### src/rtl/watch_scanner.sv
// rtl/watch_scanner.sv - walks both watch lists of a falsified literal, drives the
// clause evaluator, and issues watch moves, unit implications or a conflict report.
module watch_scanner #(
  parameter int MAX_CLAUSES = 256,
  parameter int MAX_VARS    = 256
) (
  input  logic        clk,
  input  logic        rst,
  input  logic        start,
  input  logic [15:0] scan_idx,
  input  logic        abort,
  output logic        busy,
  output logic        done,
  output logic        conflict,
  output logic [15:0] conflict_clause_id,
  output logic        loop_err,
  output logic [15:0] rd_head_idx,
  input  logic [15:0] rd_head1,
  input  logic [15:0] rd_head2,
  output logic [15:0] rd_clause_id,
  input  logic [15:0] rd_w1,
  input  logic [15:0] rd_w2,
  input  logic [15:0] rd_next1,
  input  logic [15:0] rd_next2,
  output logic        eval_req,
  output logic [15:0] eval_clause_id,
  output logic [15:0] eval_false_w,
  output logic [15:0] eval_other_w,
  input  logic        eval_ack,
  input  logic [1:0]  eval_result,
  input  logic [15:0] eval_new_w,
  input  logic [15:0] eval_new_idx,
  output logic        move_en,
  output logic [15:0] move_clause_id,
  output logic        move_list_sel,
  output logic [15:0] move_new_w,
  output logic [15:0] move_old_idx,
  output logic [15:0] move_new_idx,
  output logic [15:0] move_prev_id,
  output logic        unit_valid,
  input  logic        unit_ready,
  output logic [15:0] unit_lit,
  output logic [15:0] unit_clause_id
);

  localparam logic [15:0] NIL        = 16'hFFFF;
  localparam logic [16:0] IDX_LIMIT  = 17'(2 * MAX_VARS);
  localparam logic [16:0] ITER_LIMIT = 17'(MAX_CLAUSES);

  typedef enum logic [2:0] {
    S_IDLE, S_HEAD, S_FETCH, S_EVAL, S_MOVE, S_UNIT, S_NEXT, S_DONE
  } state_t;

  state_t      state;
  logic        sel;
  logic [15:0] scan_q;
  logic [15:0] cur;
  logic [15:0] prev;
  logic [15:0] nxt;
  logic [16:0] iter;
  logic [16:0] iter_inc;
  logic [15:0] head_sel;

  assign iter_inc = iter + 17'd1;
  assign head_sel = sel ? rd_head2 : rd_head1;

  always_ff @(posedge clk) begin
    if (rst) begin
      state              <= S_IDLE;
      sel                <= 1'b0;
      scan_q             <= 16'd0;
      cur                <= 16'd0;
      prev               <= NIL;
      nxt                <= NIL;
      iter               <= 17'd0;
      busy               <= 1'b0;
      done               <= 1'b0;
      conflict           <= 1'b0;
      conflict_clause_id <= NIL;
      loop_err           <= 1'b0;
      rd_head_idx        <= NIL;
      rd_clause_id       <= NIL;
      eval_req           <= 1'b0;
      eval_clause_id     <= 16'd0;
      eval_false_w       <= 16'd0;
      eval_other_w       <= 16'd0;
      move_en            <= 1'b0;
      move_clause_id     <= 16'd0;
      move_list_sel      <= 1'b0;
      move_new_w         <= 16'd0;
      move_old_idx       <= 16'd0;
      move_new_idx       <= 16'd0;
      move_prev_id       <= NIL;
      unit_valid         <= 1'b0;
      unit_lit           <= 16'd0;
      unit_clause_id     <= 16'd0;
    end else if (abort && state != S_IDLE) begin
      state      <= S_IDLE;
      busy       <= 1'b0;
      done       <= 1'b0;
      conflict   <= 1'b0;
      loop_err   <= 1'b0;
      eval_req   <= 1'b0;
      unit_valid <= 1'b0;
      move_en    <= 1'b0;
    end else begin
      case (state)
        S_IDLE: begin
          if (start) begin
            scan_q <= scan_idx;
            sel    <= 1'b0;
            prev   <= NIL;
            if ({1'b0, scan_idx} >= IDX_LIMIT) begin
              done  <= 1'b1;
              state <= S_DONE;
            end else begin
              busy        <= 1'b1;
              rd_head_idx <= scan_idx;
              state       <= S_HEAD;
            end
          end
        end

        // Clearing nxt here lets an empty list fall straight through NEXT.
        S_HEAD: begin
          cur  <= head_sel;
          nxt  <= NIL;
          iter <= 17'd0;
          if (head_sel == NIL) begin
            state <= S_NEXT;
          end else begin
            rd_clause_id <= head_sel;
            state        <= S_FETCH;
          end
        end

        // The successor is captured now because a later move rewrites next[cur].
        S_FETCH: begin
          nxt            <= sel ? rd_next2 : rd_next1;
          eval_clause_id <= cur;
          eval_false_w   <= sel ? rd_w2 : rd_w1;
          eval_other_w   <= sel ? rd_w1 : rd_w2;
          eval_req       <= 1'b1;
          state          <= S_EVAL;
        end

        S_EVAL: begin
          if (eval_ack) begin
            eval_req <= 1'b0;
            case (eval_result)
              2'd0: begin
                prev  <= cur;
                state <= S_NEXT;
              end
              2'd1: begin
                move_en        <= 1'b1;
                move_clause_id <= cur;
                move_list_sel  <= sel;
                move_new_w     <= eval_new_w;
                move_old_idx   <= scan_q;
                move_new_idx   <= eval_new_idx;
                move_prev_id   <= prev;
                state          <= S_MOVE;
              end
              2'd2: begin
                unit_valid     <= 1'b1;
                unit_lit       <= eval_other_w;
                unit_clause_id <= cur;
                state          <= S_UNIT;
              end
              default: begin
                conflict           <= 1'b1;
                conflict_clause_id <= cur;
                done               <= 1'b1;
                busy               <= 1'b0;
                state              <= S_DONE;
              end
            endcase
          end
        end

        // A move back into the same list keeps the clause as the new predecessor.
        S_MOVE: begin
          move_en <= 1'b0;
          if (move_new_idx == scan_q) prev <= cur;
          state <= S_NEXT;
        end

        S_UNIT: begin
          if (unit_ready) begin
            unit_valid <= 1'b0;
            prev       <= cur;
            state      <= S_NEXT;
          end
        end

        S_NEXT: begin
          if (iter_inc >= ITER_LIMIT) begin
            loop_err <= 1'b1;
            done     <= 1'b1;
            busy     <= 1'b0;
            state    <= S_DONE;
          end else if (nxt != NIL) begin
            cur          <= nxt;
            rd_clause_id <= nxt;
            iter         <= iter_inc;
            state        <= S_FETCH;
          end else if (!sel) begin
            sel   <= 1'b1;
            prev  <= NIL;
            state <= S_HEAD;
          end else begin
            done  <= 1'b1;
            busy  <= 1'b0;
            state <= S_DONE;
          end
        end

        S_DONE: begin
          done     <= 1'b0;
          conflict <= 1'b0;
          loop_err <= 1'b0;
          state    <= S_IDLE;
        end

        default: state <= S_IDLE;
      endcase
    end
  end

endmodule

### config.mk
export PLATFORM = asap7
export DESIGN_NAME = watch_scanner
export DESIGN_NICKNAME = d
export VERILOG_FILES = /design/src/rtl/watch_scanner.sv
export SDC_FILE = /design/constraint.sdc
export NUM_CORES = 1
export LEC_CHECK = 0
export ABC_AREA = 1
export CAP_MARGIN = 0
export CORE_ASPECT_RATIO = 1.1
export CORE_MARGIN = 2
export CORE_UTILIZATION = 35
export CORNER = TC
export CTS_CLUSTER_DIAMETER = 15
export CTS_CLUSTER_SIZE = 40
export DETAILED_ROUTE_END_ITERATION = 6
export DONT_BUFFER_PORTS = 1
export GPL_ROUTABILITY_DRIVEN = 0
export RECOVER_POWER = 50
export SLEW_MARGIN = 30
export SYNTH_ARGS = -nofsm -noshare
export SYNTH_HDL_FRONTEND = slang
export SYNTH_SLANG_ARGS = --single-unit
### constraint.sdc
# times in ps, capacitances in fF
create_clock -name clk -period 771 [get_ports clk]
set_input_delay 0 -clock clk [delete_from_list [all_inputs] [get_ports clk]]
set_output_delay 0 -clock clk [all_outputs]
set_load 5 [all_outputs]
==> impl_metrics.toml, run 1 <==
[place]
hpwlAfterDp_mm = 4.37
port_buffers = 0
placed_area_um2 = 210
dp_cells = 1795

[synth]
ys_seq_area_share_pct = 41.7
syn_avg_cell_area_um2 = 0.124
syn_inst = 1700
synth_area_um2 = 211
synthXorXnorAreaFrac_pct = 1.45
ys_ff_latch = 301
synth_warnings = 1
synthSimpleGateAreaFrac_pct = 17.9
synth_compound_area_share_pct = 28.9
ys_types = 34
synth_nets = 1852
synth_comb_area_leader = "compound AO/OA/AOI/OAI gates"
synthAdderAreaFrac_pct = 0

[detailed_routing]
wl_m2_mm = 2.35
drt_iter0_markers = 422
dr_total_vias = 17236
routedWlPerCell_um = 2.68
drt_pass1_iterations = 4
routed_via_density = 7.16
finalWirelength_mm = 6.46
dr_wl_m4_um = 780
m3_length_mm = 2.96
ant_nets = 0
drc = 0

[setup_path]
crit_arrival_ps = 650
critPathCaptureType = "flip-flop"
path_cells = "INVx1 > NOR2x1 > INVx1 > BUFx3 > OA211x2 > AND3x1 > NAND2x1 > INVx2 > NAND2x1 > AOI21x1 > NAND2x1"
cp_max_fo = 24
required_ps = 843
crit_path_max_incr_delay_ps = 133
critical-path-slowest-cell = "NOR2x1"
critPathKind = "reg2reg"
critPathLaunchType = "flip-flop"
crit_top_cell = "NAND2x1"

[timing]
finalHoldViolCount = 2
slew_headroom_pct = 19.0
fin_crit_sh_pct = 75.1
setup_viol = 0
layout_min_cycle_time_ps = 579
whs_ps = -0.321
worst_pin_slew_ps = 259
fmaxAchievable_mhz = 1730
maxSlewViolCount = 0
finalSetupTns_ps = 0
finalClockSkew_ps = 9.29
rsz0062_at_grt = "false"

[final_layout]
layout_commonest_cell = "BUFx2"
drive_gt1_share_pct = 45.2
largest_reg_flops = 17
fillers = 2727
multi_input_area_um2 = 101
n_antenna_cell = 0
area_growth_syn_to_layout_pct = 23.4
stdcell_count = 2407
seqCellArea_um2 = 87.8
postLayoutCellArea_um2 = 260
largest-register = "iter"
final_cell_mix = "BUFx2 (587), DFFHQNx1 (300), INVx1 (294)"
final_nets = 2367

[floorplan]
die_w_um = 27.4
initial_core_util_pct = 35.6
coreArea_um2 = 592
dieArea_um2 = 814
io_pins = 368
rows = 94
die_h_um = 29.7

[power]
clkPwrFrac_pct = 17.6
p_total_w = 0.00157
combPwrFrac_pct = 40.9
power_frac_seq_pct = 41.5
power.internal_w = 0.000962
p_sw_share_pct = 38.7
power_switching_w = 0.000607
p_leak_nw = 253
power_density_nw_per_um2 = 6040
vdd_drop_max_mv = 2.25

[cts]
ctsLongestPathBuffers = 3
cts_buffers = 12
postCtsHoldBufs = 363
post-cts-setup-buffer-count = 0
cts.sinks = 301
clk_pin_slew_ps = 27
htree_levels = 1
cts_tree = "done"
clk_latency_ps = 87
cts_root_buffer = "BUFx8"

[grt]
grt_pass1_vias = 14152
grt-ovfl-total = 0
grt_max_degree = 119
grtUsageTotal_pct = 8.52
grt_pass1_wl_mm = 8.75

[outcome]
status = "complete, but fails checks"
violations = "hold timing"

[run]
max-cap-violations = 0

[hold_path]
min_path_type = "in2reg"
==> power by group through the flow <==
stage | sequential [W] | clock, W | combinational [W]
2_1_floorplan | 0.000654 | 0 | 0.000489
3_3_place_gp | 0.000673 | 0 | 0.000526
3_5_place_dp | 0.000673 | 0 | 0.000536
4_1_cts | 0.000652 | 0.000279 | 0.000606
5_1_grt | 0.000656 | 0.000290 | 0.000670
6_report | 0.000652 | 0.000275 | 0.000642
==> worst paths after layout <==
path	startpoint	endpoint	slack [ps]	cells after the start
max	state[0]	prev[8]	192	11
min	rd_next1[3]	nxt[3]	-0.3	7
max reg2reg	state[0]	prev[8]	192	11
min reg2reg	move_old_idx[1]	move_old_idx[1]	52	1
==> layer usage <==
layer  global-route usage (%)  part of all wire, %
M4                       3.64                   12
M2                       19.1                   36
M6                          0                    0
M5                       2.68                  5.6
M7                          0                    0
M3                       16.3                   46
==> cells in the mapped netlist (all sizes together) <==
| cell | instances | area, µm² |
|---|---|---|
| AND2 | 63 | 5.57 |
| AND3 | 20 | 2.68 |
| AND4 | 4 | 0.408 |
| AND5 | 1 | 0.117 |
| AO21 | 141 | 12.3 |
| AO32 | 15 | 1.75 |
| AOI21 | 89 | 10.4 |
| AOI221 | 1 | 0.204 |
| BUF | 105 | 8.06 |
| DFFHQN | 301 | 87.8 |
| INV | 302 | 13.3 |
| NAND2 | 196 | 17.5 |
| NAND3 | 14 | 2.64 |
| NOR2 | 63 | 5.92 |
| NOR3 | 2 | 0.321 |
| OA21 | 213 | 21.7 |
| OA211 | 53 | 6.18 |
| OAI21 | 71 | 8.28 |
| OR3 | 20 | 1.75 |
| OR4 | 6 | 0.612 |
| OR5 | 1 | 0.117 |
| XNOR2 | 9 | 1.44 |
| XOR2 | 10 | 1.60 |
==> layout make-up <==
cell class | count | share of cell area [%]
clock buffers | 13 | 1.44
well taps | 188 | 2.11
flip-flops and latches | 301 | 33.8
clock inverters | 5 | 0.466
repair buffers | 606 | 18.0
inverters | 302 | 5.15
multi-input cells | 992 | 39.0
==> through the flow <==
stage	setup slack, ps	util, %	hold WS, ps
after floorplan	386	-	10.8
after global placement	229	35.3	10.9
after detailed placement	258	35.4	11.1
after CTS	259	40.7	-50.9
after global routing	171	43.9	-1.59
final	192	43.9	-0.321
==> critical path: cells and delay by family, from the launching register on <==
kind / cells / cell delay [ps]
flops: 1 / 73
compound gates: 2 / 64
simple gates: 5 / 246
buf+inv: 4 / 169
==> kinds of logic after synthesis <==
logic type             after synthesis
AO/OA/AOI/OAI                      583
buffers and inverters              407
AND/OR/NAND/NOR                    390
flip-flops                         301
XOR/XNOR                            19
Power figures use the tool's default switching activity.
==> run 2, diff against run 1 <==
clock period = 550 ps   (was 771 ps; I/O delays follow)
==> run 2 against run 1 <==
Total power rose by 40%. Flip-flop and latch count did not move. Largest power group unchanged. Non-clock buffer count is 18 higher. Core utilization about the same. Maximum frequency grew 17%. Routed wire length about the same. The flow now finishes without violations.
==> impl_metrics.toml, run 2 (synthesized netlist as in run 1, its figures left out) <==
[run]
max-cap-violations = 0

[grt]
grt_pass1_vias = 14199
grtUsageTotal_pct = 8.60
grt-ovfl-total = 0
grt_max_degree = 82
grt_pass1_wl_mm = 8.82

[floorplan]
rows = 94
dieArea_um2 = 814
die_w_um = 27.4
coreArea_um2 = 592
io_pins = 368
die_h_um = 29.7
initial_core_util_pct = 35.6

[cts]
cts_buffers = 12
clk_pin_slew_ps = 23
cts_root_buffer = "BUFx8"
cts_tree = "done"
ctsLongestPathBuffers = 3
htree_levels = 1
clk_latency_ps = 87
cts.sinks = 301

[power]
p_total_w = 0.00219
power_density_nw_per_um2 = 8420
p_leak_nw = 250
vdd_drop_max_mv = 3.38

[detailed_routing]
dr_total_vias = 17149
drt_pass1_iterations = 7
routedWlPerCell_um = 2.66
drc = 0
finalWirelength_mm = 6.46
wl_m2_mm = 2.35
routed_via_density = 7.07
dr_wl_m4_um = 757
ant_nets = 0
drt_iter0_markers = 388
m3_length_mm = 2.94

[final_layout]
final_cell_mix = "BUFx2 (605), DFFHQNx1 (300), INVx1 (294)"
layout_commonest_cell = "BUFx2"
stdcell_count = 2425
area_growth_syn_to_layout_pct = 23.5
largest_reg_flops = 17
largest-register = "iter"
n_antenna_cell = 0
final_nets = 2385
drive_gt1_share_pct = 45.7

[setup_path]
cp_max_fo = 29
crit_path_max_incr_delay_ps = 110
critical-path-slowest-cell = "DFFHQNx2"
r2r_setup_slack_ps = 57
required_ps = 626
critPathKind = "reg2reg"
critPathCaptureType = "flip-flop"
critPathLaunchType = "flip-flop"
path_cells = "INVx2 > AOI21x1 > BUFx2 > INVx1 > AND5x1 > NAND3x1 > INVx1 > NOR3x1 > NAND2x1 > BUFx2 > NAND2x1"
crit_arrival_ps = 570

[timing]
layout_min_cycle_time_ps = 493
rsz0062_at_grt = "false"
fin_crit_sh_pct = 89.7
finalSetupTns_ps = 0
maxSlewViolCount = 0
fmaxAchievable_mhz = 2030
finalClockSkew_ps = 9.80
slew_headroom_pct = 34.2
setup_viol = 0
worst_pin_slew_ps = 210
finalHoldViolCount = 0

[place]
dp_cells = 1802
hpwlAfterDp_mm = 4.51
port_buffers = 0

[hold_path]
min_path_type = "in2reg"

[outcome]
status = "finished clean"
-- run 2: changes by cell type in the layout (fill, tap and decap cells not counted), moves of 2 or more --
cell,change
BUFx12f,-4
BUFx16f,-3
BUFx2,+18
BUFx3,+3
BUFx6f,+6
CKINVDCx11,+2
INVx8,-2
-- run 2: worst max-delay path: cells and delay by family (launching register included) --
family	cells	cell delay, ps
buffers and inverters	5	164
AO/OA/AOI/OAI	1	23
flip-flops	1	110
AND/OR/NAND/NOR	5	177
-- run 2: metal layers --
layer  global-route usage, %  part of all wire, %
M2                      19.0                   36
M6                         0                    0
M4                      3.90                   12
M7                         0                    0
M5                      3.20                  6.3
M3                      16.2                   46
-- run 2: layout make-up --
class | count | area [µm²]
clock inverters | 5 | 1.60
repair buffers | 624 | 46.7
fillers | 2777 | 332
clock buffers | 13 | 3.73
inverters | 302 | 13.4
flip-flops and latches | 301 | 87.8
well taps | 188 | 5.48
multi-input cells | 992 | 101
-- run 2: power breakdown --
group	total (W)	switching [W]	internal, W
sequential	0.000918	0.0000946	0.000823
clock	0.000385	0.000229	0.000156
combinational	0.000887	0.000526	0.000361
-- run 2: repair_timing --
| action | CTS | global route |
|---|---|---|
| hold buffers | 366 | 237 |
| setup buffers | 0 | 0 |
| endpoints found under the hold margin | 207 | 110 |
-- run 2: final timing paths --
| kind | start | to | depth (start not counted) |
|---|---|---|---|
| worst max-delay path | sel | rd_clause_id[15] | 11 |
| worst max register to register | sel | rd_clause_id[15] | 11 |
| worst min register to register | move_old_idx[5] | move_old_idx[5] | 1 |
| worst min-delay path | eval_result[1] | conflict_clause_id[15] | 5 |
-- run 2: through the flow --
step | area (µm²) | worst slack [ps] | util (%) | hold WS [ps]
finish | 260 | 56.7 | 43.9 | 1.05
global route | 260 | 32.2 | 43.9 | -1.17
CTS | 242 | 60.7 | 40.9 | -53.7
detailed placement | 210 | 84.5 | 35.5 | 11.1
global placement | 210 | 90.8 | 35.5 | 11.0
floorplan | 211 | 165 | - | 10.8
==> run 3, diff against run 2 <==
MAX_ROUTING_LAYER = M5   (was not set)
PLACE_DENSITY = 0.6   (was not set)
==> run 3 against run 2 <==
Cell count barely moved. Total power hardly changed. Routed wire length barely moved. Clock skew grew 4.7 ps. Sequential share of layout area up 0.083 points. Maximum frequency is 1.2% lower. Setup slack worse by 6.2 ps. Sequential power about the same. Critical path depth is the same. Largest power group unchanged.
==> impl_metrics.toml, run 3 (synthesized netlist as in run 1, its figures left out) <==
[detailed_routing]
ant_nets = 0
drc = 0
m3_length_mm = 2.92
dr_total_vias = 17199
dr_wl_m4_um = 755
routedWlPerCell_um = 2.67
routed_via_density = 7.10
drt_iter0_markers = 418
finalWirelength_mm = 6.46
wl_m2_mm = 2.37
drt_pass1_iterations = 5

[timing]
finalSetupTns_ps = 0
fmaxAchievable_mhz = 2000
rsz0062_at_grt = "false"
setup_viol = 0
slew_headroom_pct = 35.7
worst_pin_slew_ps = 206
layout_min_cycle_time_ps = 500
fin_crit_sh_pct = 90.8
setup_ws_ps = 50.5
finalClockSkew_ps = 14.5
maxSlewViolCount = 0
finalHoldViolCount = 0

[floorplan]
initial_core_util_pct = 35.6
rows = 94
coreArea_um2 = 592
dieArea_um2 = 814
io_pins = 368
die_h_um = 29.7
die_w_um = 27.4

[hold_path]
min-delay-start = "rd_head2[0]"
holdPathStages = 7
min_path_type = "in2reg"

[cts]
clk_pin_slew_ps = 26
cts_tree = "done"
cts_buffers = 12
clk_latency_ps = 90
cts.sinks = 301
cts_root_buffer = "BUFx8"
htree_levels = 1
ctsLongestPathBuffers = 3
post-cts-setup-buffer-count = 0

[final_layout]
largest-register = "iter"
area_growth_syn_to_layout_pct = 23.2
fillers = 2748
seqCellArea_um2 = 87.8
drive_gt1_share_pct = 45.6
largest_reg_flops = 17
final_nets = 2381
multi_input_area_um2 = 101
final_util_pct = 43.8
n_antenna_cell = 0
layout_commonest_cell = "BUFx2"
final_cell_mix = "BUFx2 (604), DFFHQNx1 (300), INVx1 (294)"
postLayoutCellArea_um2 = 260

[grt]
grt_max_degree = 76
grt_pass1_wl_mm = 8.75
grtUsageTotal_pct = 11.1
grt-ovfl-total = 0
grt_pass1_vias = 14005

[place]
pre_cts_ws_ps = 80.9
port_buffers = 0
placed_area_um2 = 210
hpwlAfterDp_mm = 4.49

[setup_path]
cp.buffers_inverters = 5
required_ps = 618
critPathLaunch = "sel"
critPathLaunchType = "flip-flop"
crit_arrival_ps = 567
critPathKind = "reg2reg"
critical-path-slowest-cell = "DFFHQNx2"
r2r_start = "sel"
critPathCaptureType = "flip-flop"
cp.depth = 11
cp_top_family = "buffers and inverters"
path_cells = "INVx2 > AOI21x1 > BUFx2 > INVx1 > AND3x1 > NAND3x1 > INVx1 > NOR3x1 > AOI21x1 > BUFx2 > NAND2x1"
r2r_cells = 11
crit_path_max_incr_delay_ps = 111
cp_max_fo = 29

[power]
p_sw_share_pct = 38.7
power_switching_w = 0.000849
combPwrFrac_pct = 40.3
power_frac_seq_pct = 41.9
vdd_drop_max_mv = 3.17
clkPwrFrac_pct = 17.8
p_leak_nw = 250
power.internal_w = 0.00134
power_density_nw_per_um2 = 8450
p_total_w = 0.00219

[outcome]
status = "finished clean"

[run]
max-cap-violations = 0
[run 3: cell count changes in the layout (fill, tap and decap cells not counted), sizes merged]
cell     change
CKINVDC      -3
INV          +2
BUF          -1
[run 3: path summary, 6_finish.rpt]
kind	end	slack (ps)
worst min-delay path	cur[0]	0.5
worst max register to register	rd_clause_id[8]	50
worst min register to register	move_old_idx[3]	52
worst max-delay path	rd_clause_id[8]	50
[run 3: final cells by class]
class | count | share of cell area, %
Clock buffer | 16 | 1.52
Clock inverter | 4 | 0.399
Inverter | 302 | 5.16
Multi-Input combinational cell | 992 | 39.1
Sequential cell | 301 | 33.8
Tap cell | 188 | 2.11
Timing Repair Buffer | 620 | 17.9
[run 3: timing repair]
item                                   4_1_cts  5_1_grt
setup endpoints to repair                    0        0
hold buffers                               365      234
endpoints found under the hold margin      206      111
[run 3: per-stage QoR]
step | hold slack [ps] | instances
final | 0.491 | 2423
after global placement | 11.0 | 1802
after detailed placement | 11.1 | 1802
after CTS | -53.8 | 2187
after floorplan | 10.8 | 1700
after global routing | 0.347 | 2423
[run 3: tightest hold or removal path, stage by stage]
cell	delay [ps]
INVx1	5
OA21x2	21
BUFx2	19
OAI21x1	10
BUFx2	24
OAI21x1	14
AOI21x1	9
[run 3: power groups by stage]
| stage | combinational, W | sequential, W | clock [W] |
|---|---|---|---|
| detailed placement | 0.000742 | 0.000949 | 0 |
| floorplan | 0.000686 | 0.000917 | 0 |
| CTS | 0.000845 | 0.000919 | 0.000396 |
| global route | 0.000923 | 0.000925 | 0.000411 |
| global placement | 0.000740 | 0.000948 | 0 |
| finish | 0.000884 | 0.000918 | 0.000390 |
[run 3: layer usage]
layer / up-vias / part of all wire (%) / global-route usage (%)
M5: 0 / 6.3 / 3.11
M1: 6502 / - / -
M2: 9172 / 37 / 19.1
M7: - / 0 / -
M6: 0 / 0 / -
M4: 269 / 12 / 3.71
M3: 1256 / 45 / 16.1
